$ cat src/rtl/mem_bus_unit.sv
// mem_bus_unit: bus interface unit between the LEGv8 core and one shared,
// handshaked memory bus. Arbitrates instruction fetch against data access
// (round-robin), builds byte enables / lane-shifted store data, extends load
// data, and reports misalignment, slave errors and timeouts as sticky faults.
//
// Ports:
//   clk, rst                      clock, synchronous active-high reset
//   if_req/if_addr                fetch request (held until if_valid)
//   if_inst/if_valid              fetched instruction, one-cycle completion pulse
//   d_read/d_write/d_size/d_signed/d_addr/d_wdata   data request (held until d_valid)
//   d_rdata/d_valid/d_err         extended load data, completion pulse, fault qualifier
//   stall                         core must hold PC and pipeline
//   bus_req/bus_we/bus_addr/bus_be/bus_wdata        bus master outputs
//   bus_rdata/bus_ack/bus_err     bus slave response
//   fault/fault_addr              sticky fault flag and address of the first fault
module mem_bus_unit #(
    parameter int unsigned WORD      = 64,
    parameter int unsigned ADDR_W    = 64,
    parameter int unsigned INST_SIZE = 32,
    parameter int unsigned TIMEOUT   = 255
) (
    input  logic                 clk,
    input  logic                 rst,
    input  logic                 if_req,
    input  logic [ADDR_W-1:0]    if_addr,
    output logic [INST_SIZE-1:0] if_inst,
    output logic                 if_valid,
    input  logic                 d_read,
    input  logic                 d_write,
    input  logic [1:0]           d_size,
    input  logic                 d_signed,
    input  logic [ADDR_W-1:0]    d_addr,
    input  logic [WORD-1:0]      d_wdata,
    output logic [WORD-1:0]      d_rdata,
    output logic                 d_valid,
    output logic                 d_err,
    output logic                 stall,
    output logic                 bus_req,
    output logic                 bus_we,
    output logic [ADDR_W-1:0]    bus_addr,
    output logic [WORD/8-1:0]    bus_be,
    output logic [WORD-1:0]      bus_wdata,
    input  logic [WORD-1:0]      bus_rdata,
    input  logic                 bus_ack,
    input  logic                 bus_err,
    output logic                 fault,
    output logic [ADDR_W-1:0]    fault_addr
);
    localparam int unsigned BE_W    = WORD / 8;
    localparam int unsigned OFF_W   = $clog2(BE_W);
    localparam int unsigned CNT_W   = (TIMEOUT > 0) ? $clog2(TIMEOUT + 1) : 1;
    localparam int unsigned LANE_SH = (WORD > INST_SIZE) ? INST_SIZE : 32'd0;
    localparam logic [CNT_W-1:0] CNT_LAST = CNT_W'((TIMEOUT > 0) ? TIMEOUT - 1 : 32'd0);
    localparam logic [CNT_W-1:0] CNT_MAX  = CNT_W'(TIMEOUT);

    localparam logic [1:0] S_IDLE = 2'd0;
    localparam logic [1:0] S_DACC = 2'd1;
    localparam logic [1:0] S_FACC = 2'd2;
    localparam logic [1:0] S_RESP = 2'd3;

    logic [1:0]           state, state_nx;
    logic                 prefer_data, prefer_data_nx;
    logic [CNT_W-1:0]     tmo_cnt, tmo_cnt_nx;
    logic [OFF_W-1:0]     lat_off, lat_off_nx;
    logic [1:0]           lat_size, lat_size_nx;
    logic                 lat_signed, lat_signed_nx;
    logic                 lat_lane, lat_lane_nx;
    logic [ADDR_W-1:0]    lat_addr, lat_addr_nx;

    logic [INST_SIZE-1:0] if_inst_nx;
    logic                 if_valid_nx, d_valid_nx, d_err_nx;
    logic [WORD-1:0]      d_rdata_nx, bus_wdata_nx;
    logic                 bus_req_nx, bus_we_nx, fault_nx;
    logic [ADDR_W-1:0]    bus_addr_nx, fault_addr_nx;
    logic [BE_W-1:0]      bus_be_nx;

    logic                 d_req, d_bad, f_bad, timed_out, raise_fault;
    logic [OFF_W-1:0]     d_off, d_amask;
    logic [BE_W-1:0]      be_base;
    logic [ADDR_W-1:0]    fault_src;
    logic [WORD-1:0]      rd_shift, ld_keep, ld_data, inst_shift;
    logic                 ld_msb;

    // Request decode: size mask, alignment and base byte-enable pattern
    always_comb begin
        d_amask = '0;
        be_base = '0;
        case (d_size)
            2'b00:   begin d_amask = OFF_W'(3'd0); be_base = BE_W'(8'h01); end
            2'b01:   begin d_amask = OFF_W'(3'd1); be_base = BE_W'(8'h03); end
            2'b10:   begin d_amask = OFF_W'(3'd3); be_base = BE_W'(8'h0F); end
            default: begin d_amask = OFF_W'(3'd7); be_base = BE_W'(8'hFF); end
        endcase
    end

    assign d_req     = d_read | d_write;
    assign d_off     = d_addr[OFF_W-1:0];
    assign d_bad     = (d_read & d_write) | (|(d_off & d_amask)) | ((WORD == 32) && (d_size == 2'b11));
    assign f_bad     = |if_addr[1:0];
    assign timed_out = (TIMEOUT != 0) && (tmo_cnt == CNT_LAST);
    assign stall     = (d_req & ~d_valid) | (if_req & ~if_valid);

    // Load extraction: shift the addressed lane down, mask to size, extend
    always_comb begin
        rd_shift = bus_rdata >> {lat_off, 3'b000};
        ld_keep  = '1;
        ld_msb   = rd_shift[WORD-1];
        case (lat_size)
            2'b00:   begin ld_keep = WORD'(64'hFF);        ld_msb = rd_shift[7];  end
            2'b01:   begin ld_keep = WORD'(64'hFFFF);      ld_msb = rd_shift[15]; end
            2'b10:   begin ld_keep = WORD'(64'hFFFF_FFFF); ld_msb = rd_shift[31]; end
            default: begin ld_keep = '1;                   ld_msb = rd_shift[WORD-1]; end
        endcase
        ld_data    = (rd_shift & ld_keep) | ((lat_signed & ld_msb) ? ~ld_keep : '0);
        inst_shift = bus_rdata >> (lat_lane ? LANE_SH : 32'd0);
    end

    // Next-state and next-output logic
    always_comb begin
        state_nx       = state;
        prefer_data_nx = prefer_data;
        tmo_cnt_nx     = tmo_cnt;
        lat_off_nx     = lat_off;
        lat_size_nx    = lat_size;
        lat_signed_nx  = lat_signed;
        lat_lane_nx    = lat_lane;
        lat_addr_nx    = lat_addr;
        bus_req_nx     = bus_req;
        bus_we_nx      = bus_we;
        bus_addr_nx    = bus_addr;
        bus_be_nx      = bus_be;
        bus_wdata_nx   = bus_wdata;
        if_inst_nx     = '0;
        if_valid_nx    = 1'b0;
        d_rdata_nx     = '0;
        d_valid_nx     = 1'b0;
        d_err_nx       = 1'b0;
        raise_fault    = 1'b0;
        fault_src      = lat_addr;

        case (state)
            S_IDLE: begin
                if (d_req && (!if_req || prefer_data)) begin
                    prefer_data_nx = 1'b0;
                    lat_addr_nx    = d_addr;
                    lat_off_nx     = d_off;
                    lat_size_nx    = d_size;
                    lat_signed_nx  = d_signed;
                    if (d_bad) begin
                        state_nx    = S_RESP;
                        d_valid_nx  = 1'b1;
                        d_err_nx    = 1'b1;
                        raise_fault = 1'b1;
                        fault_src   = d_addr;
                    end else begin
                        state_nx     = S_DACC;
                        tmo_cnt_nx   = '0;
                        bus_req_nx   = 1'b1;
                        bus_we_nx    = d_write;
                        bus_addr_nx  = {d_addr[ADDR_W-1:OFF_W], {OFF_W{1'b0}}};
                        bus_be_nx    = be_base << d_off;
                        bus_wdata_nx = d_write ? (d_wdata << {d_off, 3'b000}) : '0;
                    end
                end else if (if_req) begin
                    prefer_data_nx = 1'b1;
                    lat_addr_nx    = if_addr;
                    lat_lane_nx    = (WORD > INST_SIZE) ? if_addr[2] : 1'b0;
                    if (f_bad) begin
                        state_nx    = S_RESP;
                        if_valid_nx = 1'b1;
                        raise_fault = 1'b1;
                        fault_src   = if_addr;
                    end else begin
                        state_nx     = S_FACC;
                        tmo_cnt_nx   = '0;
                        bus_req_nx   = 1'b1;
                        bus_we_nx    = 1'b0;
                        bus_addr_nx  = {if_addr[ADDR_W-1:OFF_W], {OFF_W{1'b0}}};
                        bus_be_nx    = '1;
                        bus_wdata_nx = '0;
                    end
                end
            end
            S_DACC, S_FACC: begin
                // Ack wins over a timeout landing in the same cycle
                if (bus_ack || timed_out) begin
                    state_nx     = S_RESP;
                    bus_req_nx   = 1'b0;
                    bus_we_nx    = 1'b0;
                    bus_addr_nx  = '0;
                    bus_be_nx    = '0;
                    bus_wdata_nx = '0;
                    raise_fault  = bus_ack ? bus_err : 1'b1;
                    if (state == S_DACC) begin
                        d_valid_nx = 1'b1;
                        d_err_nx   = raise_fault;
                        d_rdata_nx = raise_fault ? '0 : ld_data;
                    end else begin
                        if_valid_nx = 1'b1;
                        if_inst_nx  = raise_fault ? '0 : INST_SIZE'(inst_shift);
                    end
                end else if (tmo_cnt != CNT_MAX) begin
                    tmo_cnt_nx = tmo_cnt + CNT_W'(1);
                end
            end
            S_RESP:  state_nx = S_IDLE;
            default: state_nx = S_IDLE;
        endcase

        fault_nx      = fault | raise_fault;
        fault_addr_nx = (raise_fault && !fault) ? fault_src : fault_addr;
    end

    // State and registered outputs
    always_ff @(posedge clk) begin
        if (rst) begin
            state       <= S_IDLE;
            prefer_data <= 1'b1;
            tmo_cnt     <= '0;
            lat_off     <= '0;
            lat_size    <= '0;
            lat_signed  <= 1'b0;
            lat_lane    <= 1'b0;
            lat_addr    <= '0;
            if_inst     <= '0;
            if_valid    <= 1'b0;
            d_rdata     <= '0;
            d_valid     <= 1'b0;
            d_err       <= 1'b0;
            bus_req     <= 1'b0;
            bus_we      <= 1'b0;
            bus_addr    <= '0;
            bus_be      <= '0;
            bus_wdata   <= '0;
            fault       <= 1'b0;
            fault_addr  <= '0;
        end else begin
            state       <= state_nx;
            prefer_data <= prefer_data_nx;
            tmo_cnt     <= tmo_cnt_nx;
            lat_off     <= lat_off_nx;
            lat_size    <= lat_size_nx;
            lat_signed  <= lat_signed_nx;
            lat_lane    <= lat_lane_nx;
            lat_addr    <= lat_addr_nx;
            if_inst     <= if_inst_nx;
            if_valid    <= if_valid_nx;
            d_rdata     <= d_rdata_nx;
            d_valid     <= d_valid_nx;
            d_err       <= d_err_nx;
            bus_req     <= bus_req_nx;
            bus_we      <= bus_we_nx;
            bus_addr    <= bus_addr_nx;
            bus_be      <= bus_be_nx;
            bus_wdata   <= bus_wdata_nx;
            fault       <= fault_nx;
            fault_addr  <= fault_addr_nx;
        end
    end
endmodule

$ cat config.mk
export PLATFORM = ihp-sg13g2
export DESIGN_NAME = mem_bus_unit
export DESIGN_NICKNAME = d
export VERILOG_FILES = /design/src/rtl/mem_bus_unit.sv
export SDC_FILE = /design/constraint.sdc
export NUM_CORES = 1
export LEC_CHECK = 0
export BUFFER_PORTS_ARGS = -buffer_cell sg13g2_buf_2
export CAP_MARGIN = 20
export CORE_MARGIN = 20
export CORE_UTILIZATION = 51
export CTS_BUF_LIST = sg13g2_buf_4
export DETAILED_ROUTE_END_ITERATION = 6
export PLACE_DENSITY = 0.8
export SYNTH_ARGS = -nofsm -noshare
export SYNTH_HDL_FRONTEND = slang
export SYNTH_SLANG_ARGS = --single-unit
$ cat constraint.sdc
create_clock -name clk -period 1.3 [get_ports clk]
set_input_delay 0.195 -clock clk [delete_from_list [all_inputs] [get_ports clk]]
set_output_delay 0.195 -clock clk [all_outputs]
set_load 0.02 [all_outputs]
* Yosys cells after proc, flatten, opt, wreduce, memory -nomap -nowiden *
Cells that the tools add are included.

operators by class
  add/sub/neg operators = 1
  eq/ne operators = 15
  shift operators = 4
  multiplexer cells = 75
  bitwise gates (word level) = 18
  reduce and logical (&&, ||, !) cells = 22

operators with widths
  kind                                                             count
  64-bit 2-to-1 mux                                                18
  64-bit one-hot mux with 2 select lines                           2
  64-bit one-hot mux with 3 select lines                           1
  8-bit 2-to-1 mux                                                 11
  64-bit AND                                                       1
  64-bit inverter                                                  1
  64-bit bitwise OR                                                1
  64-bit by 6-bit left shift with 64-bit output                    1
  64-bit by 6-bit right shift with 32-bit output                   1
  64-bit by 6-bit right shift with 64-bit output                   1
  8-bit one-hot mux with 2 select lines                            2
  1-bit 2-to-1 mux                                                 26
  8-bit one-hot mux with 3 select lines                            1
  1-bit one-hot mux with 2 select lines                            6
  5-bit OR reduction                                               2
  3-bit != test, second input constant                             3
  3-bit one-hot mux with 3 select lines                            1
  8-bit by 1-bit adder with 8-bit output, second input constant    1
  2-bit == test, second input constant                             4
  8-bit == test, second input constant                             1
  2-bit 2-to-1 mux                                                 4
  8-bit != test, second input constant                             1
  8-bit by 3-bit left shift with 8-bit output                      1
  2-bit by 1-bit == test with 1-bit output, second input constant  3
  other kinds (19)                                                 41

word-level totals
  flip-flop bits (word level) = 384
  bits of input ports = 266
  logic and storage cells = 155

* Longest topological paths before layout *
Gate-level depths: netlist of run 1.

  word-level depth = 9
  depth in mapped cells = 12
  gate-level depth less buffers = 6

* Least setup slack after synthesis of run 1 *
No wires, ideal clock.

  kind = in2reg
  from = in d_addr[0]
  to = reg bus_be[1]
  arrival = 1.299 ns
  data required time = 1.174 ns
  setup slack = -0.125 ns
  cell stages on the path = 11
  buffers on the path = 5
  cells stage by stage = buf_8 or2_1 buf_2 a221oi_1 buf_4 nor2_2 or3_1 buf_8 buf_8 or3_1 a21oi_1

between the ends
  cells in the longest elaborated chain, start to end = 5
  elaborated cells on any way between the ends = 9
  those cells by class = eq/ne (1); shift (1); mux (3); bitwise (2); reduce/logical (2)

RTL lines
  item                                  line  text
  start: declaration                    32    input logic [ADDR_W-1:0] d_addr,
  3-bit AND                             98    assign d_bad = (d_read & d_write) | (|(d_off & d_amask)) | ((WORD == 32) && (d_size == 2'b11));
  3-bit OR reduction                    98
  1-bit bitwise OR                      98
  3-bit != test (no source line)        -
  5-bit AND reduction (no source line)  -
  end signal: assignment                254   bus_be <= bus_be_nx;
  end: declaration                      41    output logic [WORD/8-1:0] bus_be,

Several ways; a longest one is shown, not always the timed one. The select of a mux whose other input is x is not followed.
A chain may end at the register's enable or synchronous reset.

* Worst setup path after layout of run 1 *
  from = reg lat_off[1]
  to = reg d_rdata[39]

between the ends
  cells in the longest elaborated chain, start to end = 5
  elaborated cells on any way between the ends = 6
  those cells by class = shift (1); mux (2); bitwise (3)

RTL lines
  item                                              line  text
  start: declaration                                64    logic [OFF_W-1:0] lat_off, lat_off_nx;
  start signal: assignment                          241   lat_off <= lat_off_nx;
  64-bit by 6-bit right shift with 64-bit output *  105   rd_shift = bus_rdata >> {lat_off, 3'b000};
  1-bit one-hot mux with 3 select lines             108   case (lat_size)
  1-bit AND                                         114   ld_data = (rd_shift & ld_keep) | ((lat_signed & ld_msb) ? ~ld_keep : '0);
  64-bit 2-to-1 mux                                 114
  64-bit bitwise OR *                               114
  end signal: assignment                            248   d_rdata <= d_rdata_nx;
  end: declaration                                  34    output logic [WORD-1:0] d_rdata,

Every way passes the cells marked *; elsewhere a longest branch is shown, timed or not.

==> results by group, run 1 <==
Final layout
  • Final net count: ~4100
  • Final Cell Area: about 56000 µm²
  • Share of layout cells above drive strength 1: 28.2%
  • Utilization after layout: around three quarters
  • Fin cells: 3879
  • Diodes inserted: 0
  • P&R area growth vs syn: 44.4%

Floorplanning
  • Core area: about 75000 µm²
  • I/O Pins: 569
  • Die extent in y: roughly 320 µm
  • Die ar.: 100000 µm²
  • N_taps: 0
  • Die Width: ~320 µm
  • Initial core utilization: between 50% and 60%
  • Row Count: 72

Route
  • Metal2 Wirelength: 62.5 mm
  • Metal4 Routed Length: about 14 mm
  • DR WL/cell: ~33 µm
  • Top Layer Used: Metal5
  • Vias/cell: 6.27
  • DRC Markers: 0
  • Via count: around 24000
  • DR WL Metal3: approximately 52 mm
  • Final WL: 129 mm
  • Drt pass-1 iters: 5
  • 1st-iter DRT viols: between 2000 and 2500
  • Final ANT Viol Nets: 0

STA
  • Final setup TNS: -22.99 ns
  • Worst Skew: 0.0398 ns
  • Tmin final: between 1 and 1.5 ns
  • Final setup fails: roughly 250
  • Least-Margin Pin Slew: approximately 0.39 ns
  • Pins Over Slew Limit: 0
  • RSZ-0062 raised after global routing: true
  • Fin. Hold Viols: 0
  • Hold WS: between 0.03 and 0.04 ns
  • Pins over their fanout limit: 1
  • Max Freq: 678 MHz
  • Rel. slew slack: ~84%
  • Post-route setup slack: -0.174 ns
  • Crit share post-route: 113%

Pwr
  • Leakage power: 1690 nW
  • Total power: 31.1 mW
  • Power Dens Cells: 553 nW/µm²
  • Max VDD drop: about 10000 µV

Critical path
  • Worst Path Required: between 1.5 and 2 ns
  • Crit path max fanout: 8
  • CP Launch Type: register
  • Endpoint class of the critical path: register
  • R2R Path Start: lat_off[1]
  • Critical path arrival: 1.82 ns
  • Largest stage delay on the critical path: roughly 0.27 ns
  • R2R depth: 9
  • Critical path cell sequence: mux2_1 > mux4_1 > and2_1 > a221oi_1 > buf_2 > buf_8 > buf_16 > buf_1 > a21oi_2
  • Buf/Inv on CP: 4
  • CP top delay family: multiplexers
  • Setup CP Type: reg -> reg
  • Slowest CP cell: dfrbpq_2
  • R2R setup slack: -0.17 ns
  • FF-to-FF End: d_rdata[39]

Yosys
  • Leading cell types by count after synthesis: dfrbpq_1, nor2_1, o21ai_1, nand2_1, a21oi_1
  • Synth top area cells: dfrbpq_1, nor2_1, mux4_1
  • Syn Area/Cell: around 16 µm²
  • Cells after Synth: between 2000 and 2500
  • Area leader, netlist: dfrbpq_1
  • Seq/Total Area, Yosys: 48.0%
  • Mapped Area: 38900 µm²
  • Share of the synthesized area in the top cell type: between 40% and 50%
  • Most numerous cell in the Yosys netlist: dfrbpq_1
  • Synth unique cells: 37
  • Synthesis Warnings: 1
  • Main synth FF type: dfrbpq_1
  • FF+latch count, synth: 381

Clocking
  • Clock Tree Root: buf_4
  • Max clock buf depth: 3
  • Num CTS Buffers: 86
  • Worst-skew pair later-pin latency: about 0.49 ns
  • Clock-pin slew on the worst setup and hold paths: roughly 0.050 ns
  • H-tree levels: 4
  • Sink Count: roughly 380
  • CTS tree: done

Placed design
  • Final GP Congestion: ~0.62
  • Place WS: -0.307 ns
  • Port bufs: between 500 and 600
  • Dpl cell area: 49300 µm²
  • Dpl cells: about 3500
  • DPL Wire Length: about 93 mm

Hold path
  • Worst hold path type: in -> reg
  • Hold Path Depth: 5
  • Startpoint of the worst hold path: if_addr[43]
  • WHS Endpoint: lat_addr[43]

Run status
  • Failing checks: fanout limit, setup timing
  • Status: finished, violations left

GRT
  • Overall global routing resource usage: between 10% and 20%
  • First-pass GRT wire length: around 180 mm
  • Initial antenna violation count: 0
  • Vias in the first global route: around 23000
  • GRT overflow: 0
  • Pin count of the biggest net entering global routing: 17

Run
  • Maxcap violations: 0
routing by layer:
| layer | vias up | global-route usage (%) |
|---|---|---|
| Metal1 | 11200 | - |
| Metal2 | 11300 | 38.4 |
| Metal3 | 1795 | 22.6 |
| Metal4 | 58 | 2.09 |
| Metal5 | - | 0 |
area by class of cell:
| type | count | area, µm² |
|---|---|---|
| clock buffer | 97 | 1410 |
| clock inverter | 47 | 310 |
| fill | 2992 | 18900 |
| inverter | 110 | 602 |
| multi-input combinational | 1607 | 17300 |
| sequential | 381 | 18700 |
| tie | 384 | 2790 |
| timing repair buffer | 1253 | 15100 |
worst reg2reg max path, delay by kind of cell (launching register included):
kind	cells	stage delay [ns]
buf+inv	4	0.39
compound gates	2	0.16
simple gates	1	0.10
flops	1	0.27
mux	2	0.43
report_power, final:
part / internal (mW) / total [mW] / switching, mW
registers: 16.9 / 17.3 / 0.384
clock network: 2.89 / 6.23 / 3.33
logic: 3.74 / 7.59 / 3.85
worst max path at each step:
stage / endpoint / slack, ns / cells after the start / startpoint
2_1_floorplan: bus_wdata[56] / -0.1 / 12 / d_addr[0]
3_3_place_gp: bus_wdata[61] / -0.24 / 11 / d_addr[0]
3_5_place_dp: fault_addr[36] / -0.31 / 11 / d_read
4_1_cts: fault_addr[9] / -0.10 / 9 / tmo_cnt[7]
5_1_grt: bus_addr[40] / -0.27 / 10 / tmo_cnt[6]
6_report: d_rdata[39] / -0.17 / 9 / lat_off[1]
registers in the layout, indices dropped and copies added (netlist names), 2 cells and up:
register,cells
bus_addr,61
lat_size,2
bus_wdata,64
lat_addr,64
d_rdata,64
state,2
bus_be,8
lat_off,3
tmo_cnt,8
if_inst,32
fault_addr,64
cell usage in the layout, fill, tap and decap left out, drive strengths merged, types with 15 or more instances in the layout:
| cell | Yosys | final |
|---|---|---|
| buf | 267 | 1218 |
| tiehi | 1 | 381 |
| dfrbpq | 381 | 381 |
| nor2 | 302 | 302 |
| o21ai | 230 | 230 |
| nand2 | 221 | 221 |
| a21oi | 205 | 205 |
| inv | 110 | 157 |
| a22oi | 136 | 136 |
| dlygate4sd3 | 0 | 132 |
| nor3 | 84 | 84 |
| nor2b | 67 | 67 |
| mux4 | 55 | 55 |
| nand3b | 53 | 53 |
| mux2 | 53 | 53 |
| a221oi | 41 | 41 |
| a21o | 38 | 38 |
| nand3 | 32 | 32 |
| and2 | 21 | 21 |
| or2 | 18 | 18 |
| nand4 | 15 | 15 |
cell families after synthesis:
group           count (synthesis)  share of synthesized area, %
compound gates                650                          16.7
simple gates                  843                          18.0
other cells                     2                        0.0373
buf+inv                       377                          9.13
xor+xnor                        6                         0.224
mux                           108                          7.86
flops                         381                          48.0
what timing repair did:
action,CTS,global route
setup endpoints to repair,308,313
setup buffers,15,46
hold endpoints to repair,109,15
pin swaps,21,134
gates resized for setup,145,197
hold buffers,118,15
No activity file was read; power rests on OpenSTA's default activity.
==> run 2, diff against run 1 <==
Settings changed: ABC_AREA set to 1, PLACE_DENSITY 0.8 to 0.79.
==> run 2 against run 1 <==
  * The run still ends with fanout limit, setup timing unresolved
  * Worst hold slack gained 0.019 ns
  * Combinational power grew to 3.7 times the previous value
  * Power grew 79%
  * Area after synthesis grew 9.3%
  * Largest cell class is now multi-input gates
  * Largest power group is now combinational cells
  * Highest routed layer unchanged
==> results by group, run 2 <==
Clocking
  • CTS tree: done
  • Clock-pin slew on the worst setup and hold paths: 0.05 ns
  • Clock Tree Root: buf_4
  • Sink Count: between 300 and 400
  • Max clock buf depth: 3
  • H-tree levels: 4
  • Num CTS Buffers: 86
  • Worst-skew pair later-pin latency: approximately 0.50 ns

Run
  • Maxcap violations: 0

Floorplanning
  • Die extent in y: ~330 µm
  • Die ar.: 108000 µm²
  • I/O Pins: 569
  • Initial core utilization: 52.0%
  • Row Count: 75
  • N_taps: 0
  • Die Width: around 330 µm
  • Core area: roughly 82000 µm²

GRT
  • GRT overflow: 0
  • GR Metal3 Demand/Resource: between 20% and 30%
  • GRT Metal4 Usage: less than 1%
  • Layer with the highest usage: Metal2
  • Pin count of the biggest net entering global routing: 17
  • Overall global routing resource usage: between 10% and 20%
  • Routing usage on Metal2: 38.1%
  • First-pass GRT wire length: about 190 mm
  • Vias in the first global route: 25700
  • Initial antenna violation count: 0

Critical path
  • Largest stage delay on the critical path: 0.20 ns
  • Setup CP Type: reg -> reg
  • Endpoint class of the critical path: register
  • FF-to-FF End: fault_addr[41]
  • CP Launch Point: state[1]
  • Critical path cell sequence: nor2_2 > inv_8 > buf_2 > buf_2 > buf_2 > buf_2 > a21oi_1 > a22oi_1 > nor3_2 > nor2_2
  • Crit path max fanout: 8
  • Slowest CP cell: dfrbpq_2
  • Worst Path Required: 1.67 ns
  • R2R Path Start: state[1]
  • End point of the critical path: fault_addr[41]
  • Critical path arrival: 1.80 ns
  • Crit path top cell by count: buf_2
  • R2R setup slack: -0.13 ns
  • R2R depth: 10
  • CP Launch Type: register

Yosys
  • Area leader, netlist: dfrbpq_1
  • Main synth FF type: dfrbpq_1
  • FF+latch count, synth: roughly 380
  • Cells after Synth: ~3000
  • Syn Area/Cell: about 14 µm²
  • Synth unique cells: 37
  • Most numerous cell in the Yosys netlist: a21oi_1
  • Leading cell types by count after synthesis: a21oi_1, nand2_1, dfrbpq_1, o21ai_1, inv_1
  • Mapped Area: between 40000 and 50000 µm²
  • Seq/Total Area, Yosys: a little over two fifths
  • Synth top area cells: dfrbpq_1, a21oi_1, nand2_1
  • Synthesis Warnings: 1
  • Share of the synthesized area in the top cell type: approximately 44%

Route
  • DRC Markers: 0
  • DR WL/cell: between 30 and 40 µm
  • Vias/cell: 5.97
  • Final WL: 141 mm
  • 1st-iter DRT viols: 2393
  • Via count: 27800
  • Drt pass-1 iters: 5
  • Final ANT Viol Nets: 0

STA
  • Pins Over Slew Limit: 0
  • Worst Skew: around 0.028 ns
  • Crit share post-route: 110%
  • Least-Margin Pin Slew: approximately 0.36 ns
  • Hold WS: ~0.055 ns
  • Final setup TNS: -16.06 ns
  • Final setup fails: 292
  • Pins over their fanout limit: 1
  • Tmin final: around 1.4 ns
  • Post-route setup slack: -0.128 ns
  • RSZ-0062 raised after global routing: true
  • Rel. slew slack: 85.7%
  • Fin. Hold Viols: 0
  • Max Freq: roughly 700 MHz

Placed design
  • Dpl cell area: 54200 µm²
  • DPL Wire Length: ~100 mm
  • Port bufs: roughly 570
  • Place WS: -0.572 ns
  • Final GP Congestion: about 0.61

Final layout
  • Diodes inserted: 0
  • Commonest non-fill, non-tap cells in the layout: buf_2, buf_1, tiehi
  • P&R area growth vs syn: 47.3%
  • Share of layout cells above drive strength 1: 34.9%
  • Utilization after layout: roughly 77%
  • Most common cell after layout, fill and taps aside: buf_2
  • Final net count: 4876
  • Final Cell Area: 62700 µm²

Pwr
  • Power Dens Cells: ~900 nW/µm²
  • Leakage power: ~1800 nW
  • Max VDD drop: roughly 27000 µV

Run status
  • Status: finished, violations left
  • Failing checks: fanout limit, setup timing

Hold path
  • Worst hold path type: in -> reg
[run 2: worst min-delay path by stage]
stage | start | end | cells after the start
2_1_floorplan | tmo_cnt[3] | tmo_cnt[3] | 2
3_3_place_gp | bus_wdata[48] | bus_wdata[48] | 2
3_5_place_dp | bus_wdata[49] | bus_wdata[49] | 2
4_1_cts | if_addr[14] | lat_addr[14] | 5
5_1_grt | d_addr[7] | lat_addr[7] | 4
6_report | d_addr[7] | fault_addr[7] | 5
[run 2: kinds of logic (layout without fill, tap and decap cells)]
kind of cell | count (synthesis) | after routing | synth area share (%)
DFF | 381 | 381 | 43.9
muxes | 22 | 22 | 0.939
and+or+nand+nor | 1248 | 1248 | 25.5
other | 2 | 384 | 0.0341
AOI/OAI and AO/OA | 850 | 850 | 18.6
xor gates and xnor gates | 1 | 1 | 0.0341
buffers and inverters | 482 | 1769 | 11.0
[run 2: through the flow]
stage	total power, mW	std cells
5_1_grt	57.8	4655
3_3_place_gp	41.7	4316
6_report	55.6	4655
4_1_cts	50.4	4591
2_1_floorplan	34.6	3368
3_5_place_dp	42.2	4319
[run 2: worst max-delay path, delay by kind of cell, from the launching register on]
| kind | cells | cell delay (ns) |
|---|---|---|
| simple gates | 3 | 0.32 |
| compound gates | 2 | 0.21 |
| buf+inv | 5 | 0.58 |
| flops | 1 | 0.20 |
[run 2: layout make-up]
type,count,area [µm²]
clock buffer,97,1410
clock inverter,36,221
fill,3252,19100
inverter,214,1330
multi-input combinational,2121,20800
sequential,381,18700
tie,384,2790
timing repair buffer,1422,17500
[run 2: report_power, final]
part           internal (mW)  switching, mW
combinational           13.8           14.4
sequential              19.9           1.36
clock                   2.84           3.30
[run 2: per-layer routing]
metal | wire, µm | vias to the layer above
Metal2 | 69800 | 12800
Metal4 | 12600 | 59
Metal3 | 58200 | 1808
Metal1 | - | 13100
Metal5 | 414 | -
[run 2: timing repair]
item,CTS,global route
hold buffers,96,25
resized for setup,177,423
pin swaps,39,158
setup buffers,45,52
cloned,0,0
endpoints found under the setup margin,346,368
hold endpoints to repair,73,39
